`config.mk`:
```
export PLATFORM = ihp-sg13g2
export DESIGN_NAME = ysyx_25030093_wbu
export DESIGN_NICKNAME = d
export VERILOG_FILES = /design/src/rtl/ysyx_25030093_wbu.sv
export SDC_FILE = /design/constraint.sdc
export NUM_CORES = 1
export LEC_CHECK = 0
export BUFFER_PORTS_ARGS = -buffer_cell sg13g2_buf_2
export CAP_MARGIN = 15
export CORE_MARGIN = 22
export CORE_UTILIZATION = 49
export CTS_CLUSTER_DIAMETER = 80
export CTS_CLUSTER_SIZE = 5
export DETAILED_ROUTE_END_ITERATION = 16
export PLACE_DENSITY = 0.74
export SLEW_MARGIN = 20
export SYNTH_ARGS = -nofsm -noshare
export SYNTH_HDL_FRONTEND = slang
export SYNTH_SLANG_ARGS = --single-unit
```
`constraint.sdc`:
```
create_clock -name clk -period 0.98 [get_ports clk]
set_input_delay 0.049 -clock clk [delete_from_list [all_inputs] [get_ports clk]]
set_output_delay 0.049 -clock clk [all_outputs]
set_load 0.02 [all_outputs]
```
`src/rtl/ysyx_25030093_wbu.sv`:
```
// Writeback unit: LSU-over-EXU arbitration onto the register file write port plus a pending-write scoreboard.
// Optional same-cycle operand bypass is enabled with `define YSYX_25030093_WBU_BYPASS_EN.
module ysyx_25030093_wbu #(
  parameter int unsigned ADDR_WIDTH = 5,
  parameter int unsigned DATA_WIDTH = 32
) (
  input  logic                  clk,
  input  logic                  rst,
  input  logic                  issue_valid,
  input  logic [ADDR_WIDTH-1:0] issue_rd,
  input  logic                  exu_valid,
  output logic                  exu_ready,
  input  logic [ADDR_WIDTH-1:0] exu_rd,
  input  logic [DATA_WIDTH-1:0] exu_data,
  input  logic                  lsu_valid,
  output logic                  lsu_ready,
  input  logic [ADDR_WIDTH-1:0] lsu_rd,
  input  logic [DATA_WIDTH-1:0] lsu_data,
  output logic                  rf_wen,
  output logic [ADDR_WIDTH-1:0] rf_waddr,
  output logic [DATA_WIDTH-1:0] rf_wdata,
  input  logic [ADDR_WIDTH-1:0] rs1_addr,
  input  logic [ADDR_WIDTH-1:0] rs2_addr,
`ifdef YSYX_25030093_WBU_BYPASS_EN
  output logic                  rs1_fwd,
  output logic                  rs2_fwd,
`endif
  output logic                  rs1_busy,
  output logic                  rs2_busy
);

  localparam int unsigned NUM_REGS = 1 << ADDR_WIDTH;

  logic [NUM_REGS-1:0]   pend;
  logic [NUM_REGS-1:0]   pend_nxt;
  logic                  lsu_fire;
  logic                  exu_fire;
  logic [ADDR_WIDTH-1:0] win_rd;
  logic [DATA_WIDTH-1:0] win_data;

  // Fixed priority: a valid LSU result always blocks the EXU
  assign lsu_ready = !rst;
  assign exu_ready = !rst && !lsu_valid;
  assign lsu_fire  = lsu_valid && lsu_ready;
  assign exu_fire  = exu_valid && exu_ready;

  always_comb begin
    win_rd   = exu_rd;
    win_data = exu_data;
    if (lsu_valid) begin
      win_rd   = lsu_rd;
      win_data = lsu_data;
    end
  end

  // Clear on writeback first so a same-edge issue to that register wins
  always_comb begin
    pend_nxt = pend;
    if (rf_wen) begin
      pend_nxt[rf_waddr] = 1'b0;
    end
    if (issue_valid) begin
      pend_nxt[issue_rd] = 1'b1;
    end
    pend_nxt[0] = 1'b0;
  end

  always_ff @(posedge clk) begin
    if (rst) begin
      rf_wen   <= 1'b0;
      rf_waddr <= '0;
      rf_wdata <= '0;
      pend     <= '0;
    end else begin
      pend   <= pend_nxt;
      rf_wen <= (lsu_fire || exu_fire) && (win_rd != '0);
      if (lsu_fire || exu_fire) begin
        rf_waddr <= win_rd;
        rf_wdata <= win_data;
      end
    end
  end

`ifdef YSYX_25030093_WBU_BYPASS_EN
  logic rs1_hit;
  logic rs2_hit;

  assign rs1_hit  = rf_wen && (rf_waddr == rs1_addr) && (rs1_addr != '0);
  assign rs2_hit  = rf_wen && (rf_waddr == rs2_addr) && (rs2_addr != '0);
  assign rs1_fwd  = rs1_hit;
  assign rs2_fwd  = rs2_hit;
  assign rs1_busy = pend[rs1_addr] && !rs1_hit;
  assign rs2_busy = pend[rs2_addr] && !rs2_hit;
`else
  assign rs1_busy = pend[rs1_addr];
  assign rs2_busy = pend[rs2_addr];
`endif

endmodule

```
# Word-level counts from Yosys, hierarchy flattened
# Cells that the tools add are included.
classes:
  n_lt_le_gt_ge: 6
  mux: 12
  bitwise: 3
  reduce_logical: 10
ops:
  columns: ["cell", "n"]
  rows:
  - ["$mux W32", 3]
  - ["$and A32 B32 Y32", 1]
  - ["$not A32 Y32", 1]
  - ["$or A32 B32 Y32", 1]
  - ["$lt A5 B6 Y1 const B", 4]
  - ["$bmux W1 S5", 2]
  - ["$demux W1 S5", 2]
  - ["$ge A5 B1 Y1 const B", 2]
  - ["$logic_and A1 B1 Y1", 6]
  - ["$mux W5", 1]
  - ["$reduce_bool A5 Y1", 1]
  - ["$mux W1", 4]
  - ["$logic_not A1 Y1", 2]
  - ["$logic_or A1 B1 Y1", 1]
totals:
  register_bits: 70
  inputBits: 94
  output_inout_bits: 42

# Depth between registers and ports, before layout
# Gate-level depths: netlist (run 1).
logic_depth:
  depth_word: 9
  ltp_mapped: 6
  depth_no_buf: 4

# Least setup slack after synthesis (run 1)
# No wires, ideal clock.
synth_path:
  kind: "register to register"
  from: "register rf_waddr[4]"
  to: "register pend[27]"
  setup_time_ps: 126
  arrival_time_ps: 724
  required_ps: 854
  slack_ps: 130
  path_stages_with_launch: 6
  n_path_buf: 1
  period_less_slack_ps: 850
  path_cell_list: "dfrbpq_1 -> buf_8 -> nor2b_1 -> nand2_1 -> o21ai_1 -> a21oi_1"
synth_via:
  elab_chain_len: 9
  word_cells_on_any_way: 10
  cone_classes: "order compare (2); mux (4); bitwise (3); reduce/logical (1)"
synth_lines:
  columns: ["item", "line_no", "source"]
  rows:
  - ["start: declaration", "20", "output logic [ADDR_WIDTH-1:0] rf_waddr,"]
  - ["start signal: assignment", "78", "rf_waddr <= win_rd;"]
  - ["$lt A5 B6 Y1 (not written as such) or $ge A5 B1 Y1 (tied branches)", "60", "pend_nxt[rf_waddr] = 1'b0;"]
  - ["$logic_and A1 B1 Y1 (not written as such)", "60", null]
  - ["$mux W1 (not written as such)", "60", null]
  - ["$demux W1 S5 *", "60", null]
  - ["$not A32 Y32 (no source line) *", null, null]
  - ["$and A32 B32 Y32 (no source line) *", null, null]
  - ["$mux W32 *", "59", "if (rf_wen) begin"]
  - ["$or A32 B32 Y32 (no source line)", null, null]
  - ["$mux W32 *", "62", "if (issue_valid) begin"]
  - ["end signal: assignment", "75", "pend <= pend_nxt;"]
  - ["end: declaration", "34", "logic [NUM_REGS-1:0] pend;"]
# Mark *: on every way between the ends. The rest lies on a longest branch, timed or not.
# A chain may end at the register's enable or synchronous reset.

# Final worst setup path (run 1)
layout_path:
  from: "register pend[22]"
  to: "output port rs1_busy"
layout_via:
  elab_chain_len: 2
layout_lines:
  columns: ["item", "line_no", "source"]
  rows:
  - ["$bmux W1 S5", "95", "assign rs1_busy = pend[rs1_addr];"]
  - ["$mux W1 (not written as such)", "95", null]
  - ["end: declaration", "28", "output logic rs1_busy,"]
# No other way between the ends. The select of a mux whose other input is x is not followed.

==> results of run 1 <==
## cell families after synthesis
family / count (synthesis) / share of synthesized area
AOI/OAI and AO/OA: 109 / 0.133
buffers and inverters: 43 / 0.0651
other: 1 / 0.000954
DFF: 69 / 0.444
muxes: 60 / 0.159
and+or+nand+nor: 183 / 0.198
## where the power goes
part	internal (mW)	switching [mW]
combinational	0.520	0.459
sequential	3.95	0.0580
clock	1.26	0.791
## registers in the layout (all words and copies together) (netlist names)
name,cells
rf_wdata,32
pend,31
rf_wen,1
rf_waddr,5
## layout by cell type (no fill, tap or decap), drive strengths merged
master       instances
nand3                2
nor4                 5
mux2                54
and3                 2
and2                15
nand2               98
nand3b               3
dlygate4sd3         53
and4                 1
dfrbpq              69
nand2b              10
buf                202
a21oi               69
nor3                12
a221oi               3
mux4                 6
or4                  3
o21ai               37
tiehi               69
nor2                21
nor2b               11
inv                 17
## worst max-delay path: stages (launching register included)
cell and delay (ps):
dfrbpq_2 200, mux4_1 220, nand2_2 40, a21oi_2 50, or4_1 220, buf_8 90
## repair_timing
| action | 4_1_cts | 5_1_grt |
|---|---|---|
| endpoints found under the hold margin | 41 | 2 |
| pin swaps | 7 | 2 |
| hold buffers | 51 | 2 |
| setup buffers | 5 | 1 |
| gates cloned | 0 | 0 |
| resized for setup | 22 | 6 |
| endpoints found under the setup margin | 2 | 5 |
## layout make-up
| cell class | instances | share of cell area |
|---|---|---|
| Timing Repair Buffer | 238 | 0.235 |
| Multi-Input combinational cell | 352 | 0.353 |
| Clock inverter | 11 | 0.00561 |
| Inverter | 6 | 0.00340 |
| Tie cell | 69 | 0.0469 |
| Sequential cell | 69 | 0.320 |
| Clock buffer | 17 | 0.0367 |
## path summary, 6_finish.rpt
check,startpoint,to,slack [ps]
max,pend[22],rs1_busy,-230
min,exu_data[21],rf_wdata[21],10
max reg2reg,rf_wdata[5],rf_wdata[5],40
min reg2reg,pend[14],pend[14],320
## routing by layer
layer   routed length [um]  part of all wire  GRT usage
Metal2               10800              0.53      0.251
Metal3                8440              0.41      0.145
Metal4                1240             0.060    0.00463
Metal5                   5           0.00024          0
## through the flow
| step | utilization | std cells | area (um^2) |
|---|---|---|---|
| after detailed placement | 0.613 | 675 | 9210 |
| after CTS | 0.706 | 759 | 10600 |
| after floorplan | - | 533 | 8100 |
| after global placement | 0.613 | 675 | 9210 |
| final | 0.710 | 762 | 10700 |
| after global routing | 0.710 | 762 | 10700 |
==> reports/qor.yml, run 1 <==
startpoint_type: "flop"
reg2reg_depth: 4
yosys.area.top_type: "dfrbpq_1"
required_ps: 930
synth_area_leaders: "dfrbpq_1, mux2_1, nand2_1"
nNetsFinal: 847
finClkSkew_ps: 4.00
ys_ff_latch: 69
yosysMostFrequentCell: "nand2_1"
grt_pass1_vias: 4433
finalSetupTns_ps: -450
antenna_left: 0
yosysWarnings: 1
grt_overflow: 0
hpwlAfterDp_um: 14700
rsz0062_at_grt: "true"
antenna_found_initial: 0
cts_buffers: 17
synth_cell_type_count: 30
relSlewSlack: 0.881
violations: "max-fanout violations, negative setup slack"
drv_fanout: 1
yosysTopAreaCellShare: 0.444
syn_avg_cell_area_um2: 16.4
wl_um: 20500
hold_viol: 0
critical_path_class: "reg2out"
dieHeight_um: 169
multiInputGateArea_um2: 3770
drv_cap: 0
place_ws_ps: -13.7
synthTopCellsByCount: "nand2_1, dfrbpq_1, a21oi_1"
total_power_mw: 7.04
ios: 136
core-area_um2: 15000
finalSetupViolations: 2
drtIter0Drc: 310
gp_congestion: 0.603
syn_to_final_growth_pct: 40.3
drive_gt1_frac: 0.261
clockBufferDepth: 2
ys_seq_area_frac: 0.444
clk_pin_slew_ps: 30
path_max_fanout: 3
fp.dieW_um: 169
fill_cells: 715
wl_per_cell_um: 26.9
cts_root_buf: "buf_4"
grt_max_degree: 17
syn_inst: 465
grt_first_pass_wirelength_um: 30900
seq_area_um2: 3410
cts_tree: "done"
port_buffers: 135
synthFlopType: "dfrbpq_1"
clk-insertion-delay-late_ps: 330
power_density_nw_per_um2: 659
synthesis.area_um2: 7610
n_tap_cell: 0
hold_slack_ps: 11.9
start_util: 0.506
status: "finished, violations left"
antenna_cells: 0
min_path_type: "in2reg"
cts_max_level: 4
fin_ws_ps: -225
avgViaCountPerCell: 5.70
clock_sinks: 69
period_share: 1.23
die_area_um2: 28400
whs_path_depth: 4
rows: 32
grt_use_total: 0.0969
slew_violations: 0
max_slew.worst_pin.slew_ps: 297
p_leak_nw: 349
dr.pass1.iters: 5
drt_drc_violations_left: 0
vias: 4347
max_freq_ghz: 0.830
vdd_drop_max_mv: 12.8
period_minus_slack_ps: 1210
crit_arrival_ps: 1160
endpoint_kind: "primary output"
Note: power is estimated with default switching activity, not from simulation.
==> run 2: changes to the inputs <==
--- a/config.mk
+++ b/config.mk
@@ -8,11 +8,11 @@
 export BUFFER_PORTS_ARGS = -buffer_cell sg13g2_buf_2
 export CAP_MARGIN = 15
 export CORE_MARGIN = 22
-export CORE_UTILIZATION = 49
+export CORE_UTILIZATION = 50
 export CTS_CLUSTER_DIAMETER = 80
 export CTS_CLUSTER_SIZE = 5
 export DETAILED_ROUTE_END_ITERATION = 16
-export PLACE_DENSITY = 0.74
+export PLACE_DENSITY = 0.76
 export SLEW_MARGIN = 20
 export SYNTH_ARGS = -nofsm -noshare
 export SYNTH_HDL_FRONTEND = slang
==> reports/qor.yml, run 2 (same netlist as run 1, synthesis figures left out) <==
syn_to_final_growth_pct: 43.1
hpwlAfterDp_um: 14700  # -0.15%
nNetsFinal: 853  # +0.71%
clk_pin_slew_ps: 30  # about the same
die_area_um2: 28000  # -1.5%
period_minus_slack_ps: 1220  # +11.2 ps
drtIter0Drc: 320  # +3.2%
final_cell_mix: "buf_2, nand2_1, tiehi"
finalSetupViolations: 2  # unchanged
violations: "max-fanout violations, negative setup slack"
hold_slack_ps: 7.92  # -4.00 ps
vdd_drop_max_mv: 8.78  # -31%
period_share: 1.24  # +0.0114
max_freq_ghz: 0.822  # -0.92%
largest_register: "rf_wdata"
layout_commonest_cell: "buf_2"
seq_power_share: 0.564  # -0.005
port_buffers: 135  # unchanged
grt_first_pass_wirelength_um: 32700  # +5.9%
combPwrFrac: 0.145  # +0.006
fp.dieW_um: 167  # -0.74%
total_power_mw: 7.11  # +1.1%
drt_drc_violations_left: 0  # unchanged
grt_use_total: 0.104  # +0.00746
status: "finished, violations left"
antenna_cells: 0  # unchanged
required_ps: 930  # about the same
drv_cap: 0  # unchanged
fill_cells: 604  # -16%
path_max_fanout: 3  # unchanged
switching_power_mw: 1.35  # +3.5%
cts_buffers: 17  # unchanged
rows: 32  # unchanged
ios: 136  # unchanged
crit_arrival_ps: 1170  # about the same
power_density_nw_per_um2: 653  # -0.90%
p_sw_frac: 0.190  # +0.00444
grt_max_degree: 17  # unchanged
dr.pass1.iters: 4  # -1
cts_tree: "done"
power.internal_mw: 5.76  # +0.52%
antenna_found_initial: 0  # unchanged
clockBufferDepth: 2  # unchanged
hold_viol: 0  # unchanged
wl_um: 22000  # +7.4%
rsz0062_at_grt: "true"
startpoint_type: "flop"
clk-insertion-delay-late_ps: 330  # about the same
finClkSkew_ps: 2.20  # -1.79 ps
max_slew.worst_pin.slew_ps: 250  # -47.5 ps
grt_overflow: 0  # unchanged
slew_violations: 0  # unchanged
cts_root_buf: "buf_4"
vias: 4569  # +5.1%
critical_path_class: "reg2out"
drv_fanout: 1  # unchanged
gp_congestion: 0.609  # +1.0%
p_leak_nw: 345  # -1.1%
min_path_type: "in2reg"
avgViaCountPerCell: 5.95  # +4.3%
clock_sinks: 69  # unchanged
cts_max_level: 4  # unchanged
whs_path_depth: 3  # -1
start_util: 0.512  # +0.00593
antenna_left: 0  # unchanged
wl_per_cell_um: 28.7  # +6.6%
core-area_um2: 14900  # -1.2%
dieHeight_um: 167  # -0.74%
reg2reg_depth: 4  # unchanged
endpoint_kind: "primary output"
grt_pass1_vias: 4533  # +2.3%
relSlewSlack: 0.900  # +0.0189
pwr-share-clk: 0.291  # about the same
reg_top3: "rf_wdata (32), pend (31), rf_waddr (5)"
fin_ws_ps: -236  # -11.2 ps
n_tap_cell: 0  # unchanged
largest_reg_flops: 32  # unchanged
drive_gt1_frac: 0.281  # +0.0201
run 2: power groups by stage:
stage	Clock, mW	Combinational (mW)	Sequential [mW]
CTS	2.09	0.965	3.99
finish	2.07	1.03	4.01
floorplan	0	0.467	4.06
global placement	0	0.779	4.03
detailed placement	0	0.796	4.03
global route	2.22	1.10	4.01
run 2: path summary, 6_finish.rpt:
kind | start | slack [ps] | end
max | pend[19] | -240 | rs1_busy
min | rst | 8 | rf_waddr[0]
max reg2reg | rf_wdata[9] | 10 | rf_wdata[9]
min reg2reg | pend[20] | 320 | pend[20]
run 2: layout make-up:
type                    instances  area (um^2)  share of cell area
multi-input cells             352         3840               0.352
tie cells                      69          501              0.0460
clock inverters                11         59.9             0.00550
inverters                       6         36.3             0.00333
flip-flops and latches         69         3430               0.315
repair buffers                244         2640               0.243
clock buffers                  17          392              0.0360
run 2: stage by stage:
stage                util  TNS, ps  cells  setup slack [ps]  cell area, um^2
finish              0.733     -456    768              -236            10900
global route        0.733     -696    768              -300            10900
global placement    0.620        0    671              44.8             9210
CTS                 0.724     -636    767              -246            10800
detailed placement  0.620    -11.1    672             -11.1             9220
floorplan               -        0    533               130             8100
run 2: timing repair:
| action | CTS | global route |
|---|---|---|
| setup endpoints to repair | 2 | 21 |
| pin swaps | 5 | 10 |
| setup buffers | 5 | 3 |
| gates resized for setup | 11 | 36 |
| endpoints found under the hold margin | 42 | 2 |
| hold buffers | 62 | 2 |
run 2: worst max-delay path, cell delays in order (launching register included):
cell and delay, ps:
dfrbpq_2 190, mux4_1 220, nand2_2 50, a21oi_2 60, or4_1 220, buf_8 90
run 2: per-layer routing:
layer	GRT usage	wire, um	share of wire
Metal2	0.281	11700	0.53
Metal4	0.00596	1550	0.070
Metal5	0	0	0
Metal3	0.147	8830	0.40
==> run 3: changes to the inputs <==
--- a/config.mk
+++ b/config.mk
@@ -5,14 +5,13 @@
 export SDC_FILE = /design/constraint.sdc
 export NUM_CORES = 1
 export LEC_CHECK = 0
-export BUFFER_PORTS_ARGS = -buffer_cell sg13g2_buf_2
 export CAP_MARGIN = 15
 export CORE_MARGIN = 22
 export CORE_UTILIZATION = 50
 export CTS_CLUSTER_DIAMETER = 80
-export CTS_CLUSTER_SIZE = 5
 export DETAILED_ROUTE_END_ITERATION = 16
-export PLACE_DENSITY = 0.76
+export DONT_BUFFER_PORTS = 1
+export PLACE_DENSITY = 0.65
 export SLEW_MARGIN = 20
 export SYNTH_ARGS = -nofsm -noshare
 export SYNTH_HDL_FRONTEND = slang
==> reports/qor.yml, run 3 (same netlist as run 1, synthesis figures left out) <==
die_area_um2: 28000  # unchanged
largest_register: "rf_wdata"
critical_path_class: "reg2out"
antenna_left: 0  # unchanged
required_ps: 930  # about the same
dr.pass1.iters: 4  # unchanged
period_share: 1.19  # -0.0476
grt_overflow: 0  # unchanged
cp.buffers_inverters: 0  # -1
rsz0062_at_grt: "true"
drt_drc_violations_left: 0  # unchanged
crit_arrival_ps: 1120  # -50 ps
power_density_nw_per_um2: 678  # +3.9%
cp_slowest_cell: "or4_1"
final_area_um2: 10200  # -6.3%
grt_max_degree: 72  # +55
crit_chain: "mux4_1, nor2b_2, nor4_2, or4_1"
cts_max_level: 4  # unchanged
endpoint_kind: "primary output"
total_power_mw: 6.92  # -2.7%
relSlewSlack: 0.890  # -0.0107
fin_ws_ps: -190  # +46.7 ps
hold_slack_ps: -92.2  # -100 ps
dieHeight_um: 167  # unchanged
wl_metal2_um: 11100  # -5.3%
wl_metal3_um: 8690  # -1.6%
rows: 32  # unchanged
min_path_type: "in2reg"
ios: 136  # unchanged
core-area_um2: 14900  # unchanged
final_cell_mix: "dlygate4sd3_1, nand2_1, tiehi"
reg_top3: "rf_wdata (32), pend (31), rf_waddr (5)"
grt_first_pass_wirelength_um: 24200  # -26%
avgViaCountPerCell: 6.15  # +3.4%
hold_viol: 31  # +31
wl_per_cell_um: 31.8  # +11%
violations: "negative hold slack, max-fanout violations, negative setup slack"
startpoint_type: "flop"
finalSetupViolations: 3  # +1
layout_commonest_cell: "dlygate4sd3_1"
drv_fanout: 2  # +1
dpl-instance-area_um2: 7770  # -16%
metal4_length_um: 1140  # -26%
clk-insertion-delay-late_ps: 330  # about the same
wl_um: 20900  # -5.2%
n_tap_cell: 0  # unchanged
status: "finished, violations left"
hpwlAfterDp_um: 12700  # -14%
port_buffers: 0  # -100%
fin_util: 0.687  # -0.0461
antenna_cells: 0  # unchanged
nNetsFinal: 743  # -13%
largest_reg_flops: 32  # unchanged
drv_cap: 0  # unchanged
period_minus_slack_ps: 1170  # -46.7 ps
gp_congestion: 0.594  # -2.4%
drive_gt1_frac: 0.0881  # -0.193
start_util: 0.512  # unchanged
slew_violations: 0  # unchanged
vias: 4048  # -11%
clockBufferDepth: 2  # unchanged
grt_use_total: 0.0775  # -0.0269
clock_sinks: 69  # unchanged
fill_cells: 662  # +9.6%
critPathTopFamily: "simple AND/OR/NAND/NOR gates"
cts_root_buf: "buf_4"
cpPeakStageDelay_ps: 280  # +60 ps
finClkSkew_ps: 3.94  # +1.74 ps
max_freq_ghz: 0.855  # +4.0%
cts_tree: "done"
clk_pin_slew_ps: 30  # about the same
max_slew.worst_pin.slew_ps: 277  # +26.9 ps
p_leak_nw: 376  # +8.8%
vdd_drop_max_mv: 7.96  # -9.4%
antenna_found_initial: 0  # unchanged
drtIter0Drc: 263  # -18%
path_max_fanout: 3  # unchanged
syn_to_final_growth_pct: 34.1
fp.dieW_um: 167  # unchanged
cts_buffers: 17  # unchanged
grt_pass1_vias: 3296  # -27%
## run 3: cell type report
class                           instances  area (um^2)  area share
Clock buffer                           17          392      0.0384
Clock inverter                         11         59.9     0.00587
Inverter                                6         36.3     0.00356
Multi-Input combinational cell        352         3780       0.371
Sequential cell                        69         3420       0.335
Tie cell                               69          501      0.0491
Timing Repair Buffer                  134         2010       0.197
## run 3: per-layer routing
layer,GRT usage,part of all wire,up-vias
Metal4,0,0.055,2
Metal5,0,0.00029,-
Metal3,0.126,0.42,167
Metal1,-,-,1967
Metal2,0.191,0.53,1912
## run 3: path summary, 6_finish.rpt
kind	from	depth (start not counted)	end	slack [ps]
max reg2reg	rf_waddr[4]	4	pend[16]	50
min	lsu_rd[0]	3	rf_waddr[0]	-90
min reg2reg	pend[21]	2	pend[21]	320
max	pend[9]	4	rs1_busy	-190
## run 3: what timing repair did
action	in CTS	in global routing
pin swaps	6	3
setup buffers	6	0
gates resized for setup	20	9
hold buffers	1	110
hold endpoints to repair	69	68
cloned	0	0
endpoints found under the setup margin	2	9
## run 3: report_power, final
group	switching [mW]	total, mW	internal [mW]
Sequential	0.115	4.06	3.95
Clock	0.815	2.08	1.26
Combinational	0.311	0.782	0.471
## run 3: through the flow
stage / TNS [ps] / hold slack [ps] / setup WS, ps / instances
floorplan: 0 / 155 / 130 / 533
global placement: 0 / 134 / 73.3 / 513
detailed placement: 0 / 136 / 49.2 / 513
CTS: -391 / -220 / -198 / 548
global route: -692 / -103 / -266 / 658
finish: -458 / -92.2 / -190 / 658
## run 3: tightest hold or removal path: stages
cell	delay (ps)
nand2b_1	80
o21ai_1	50
nor2_1	30
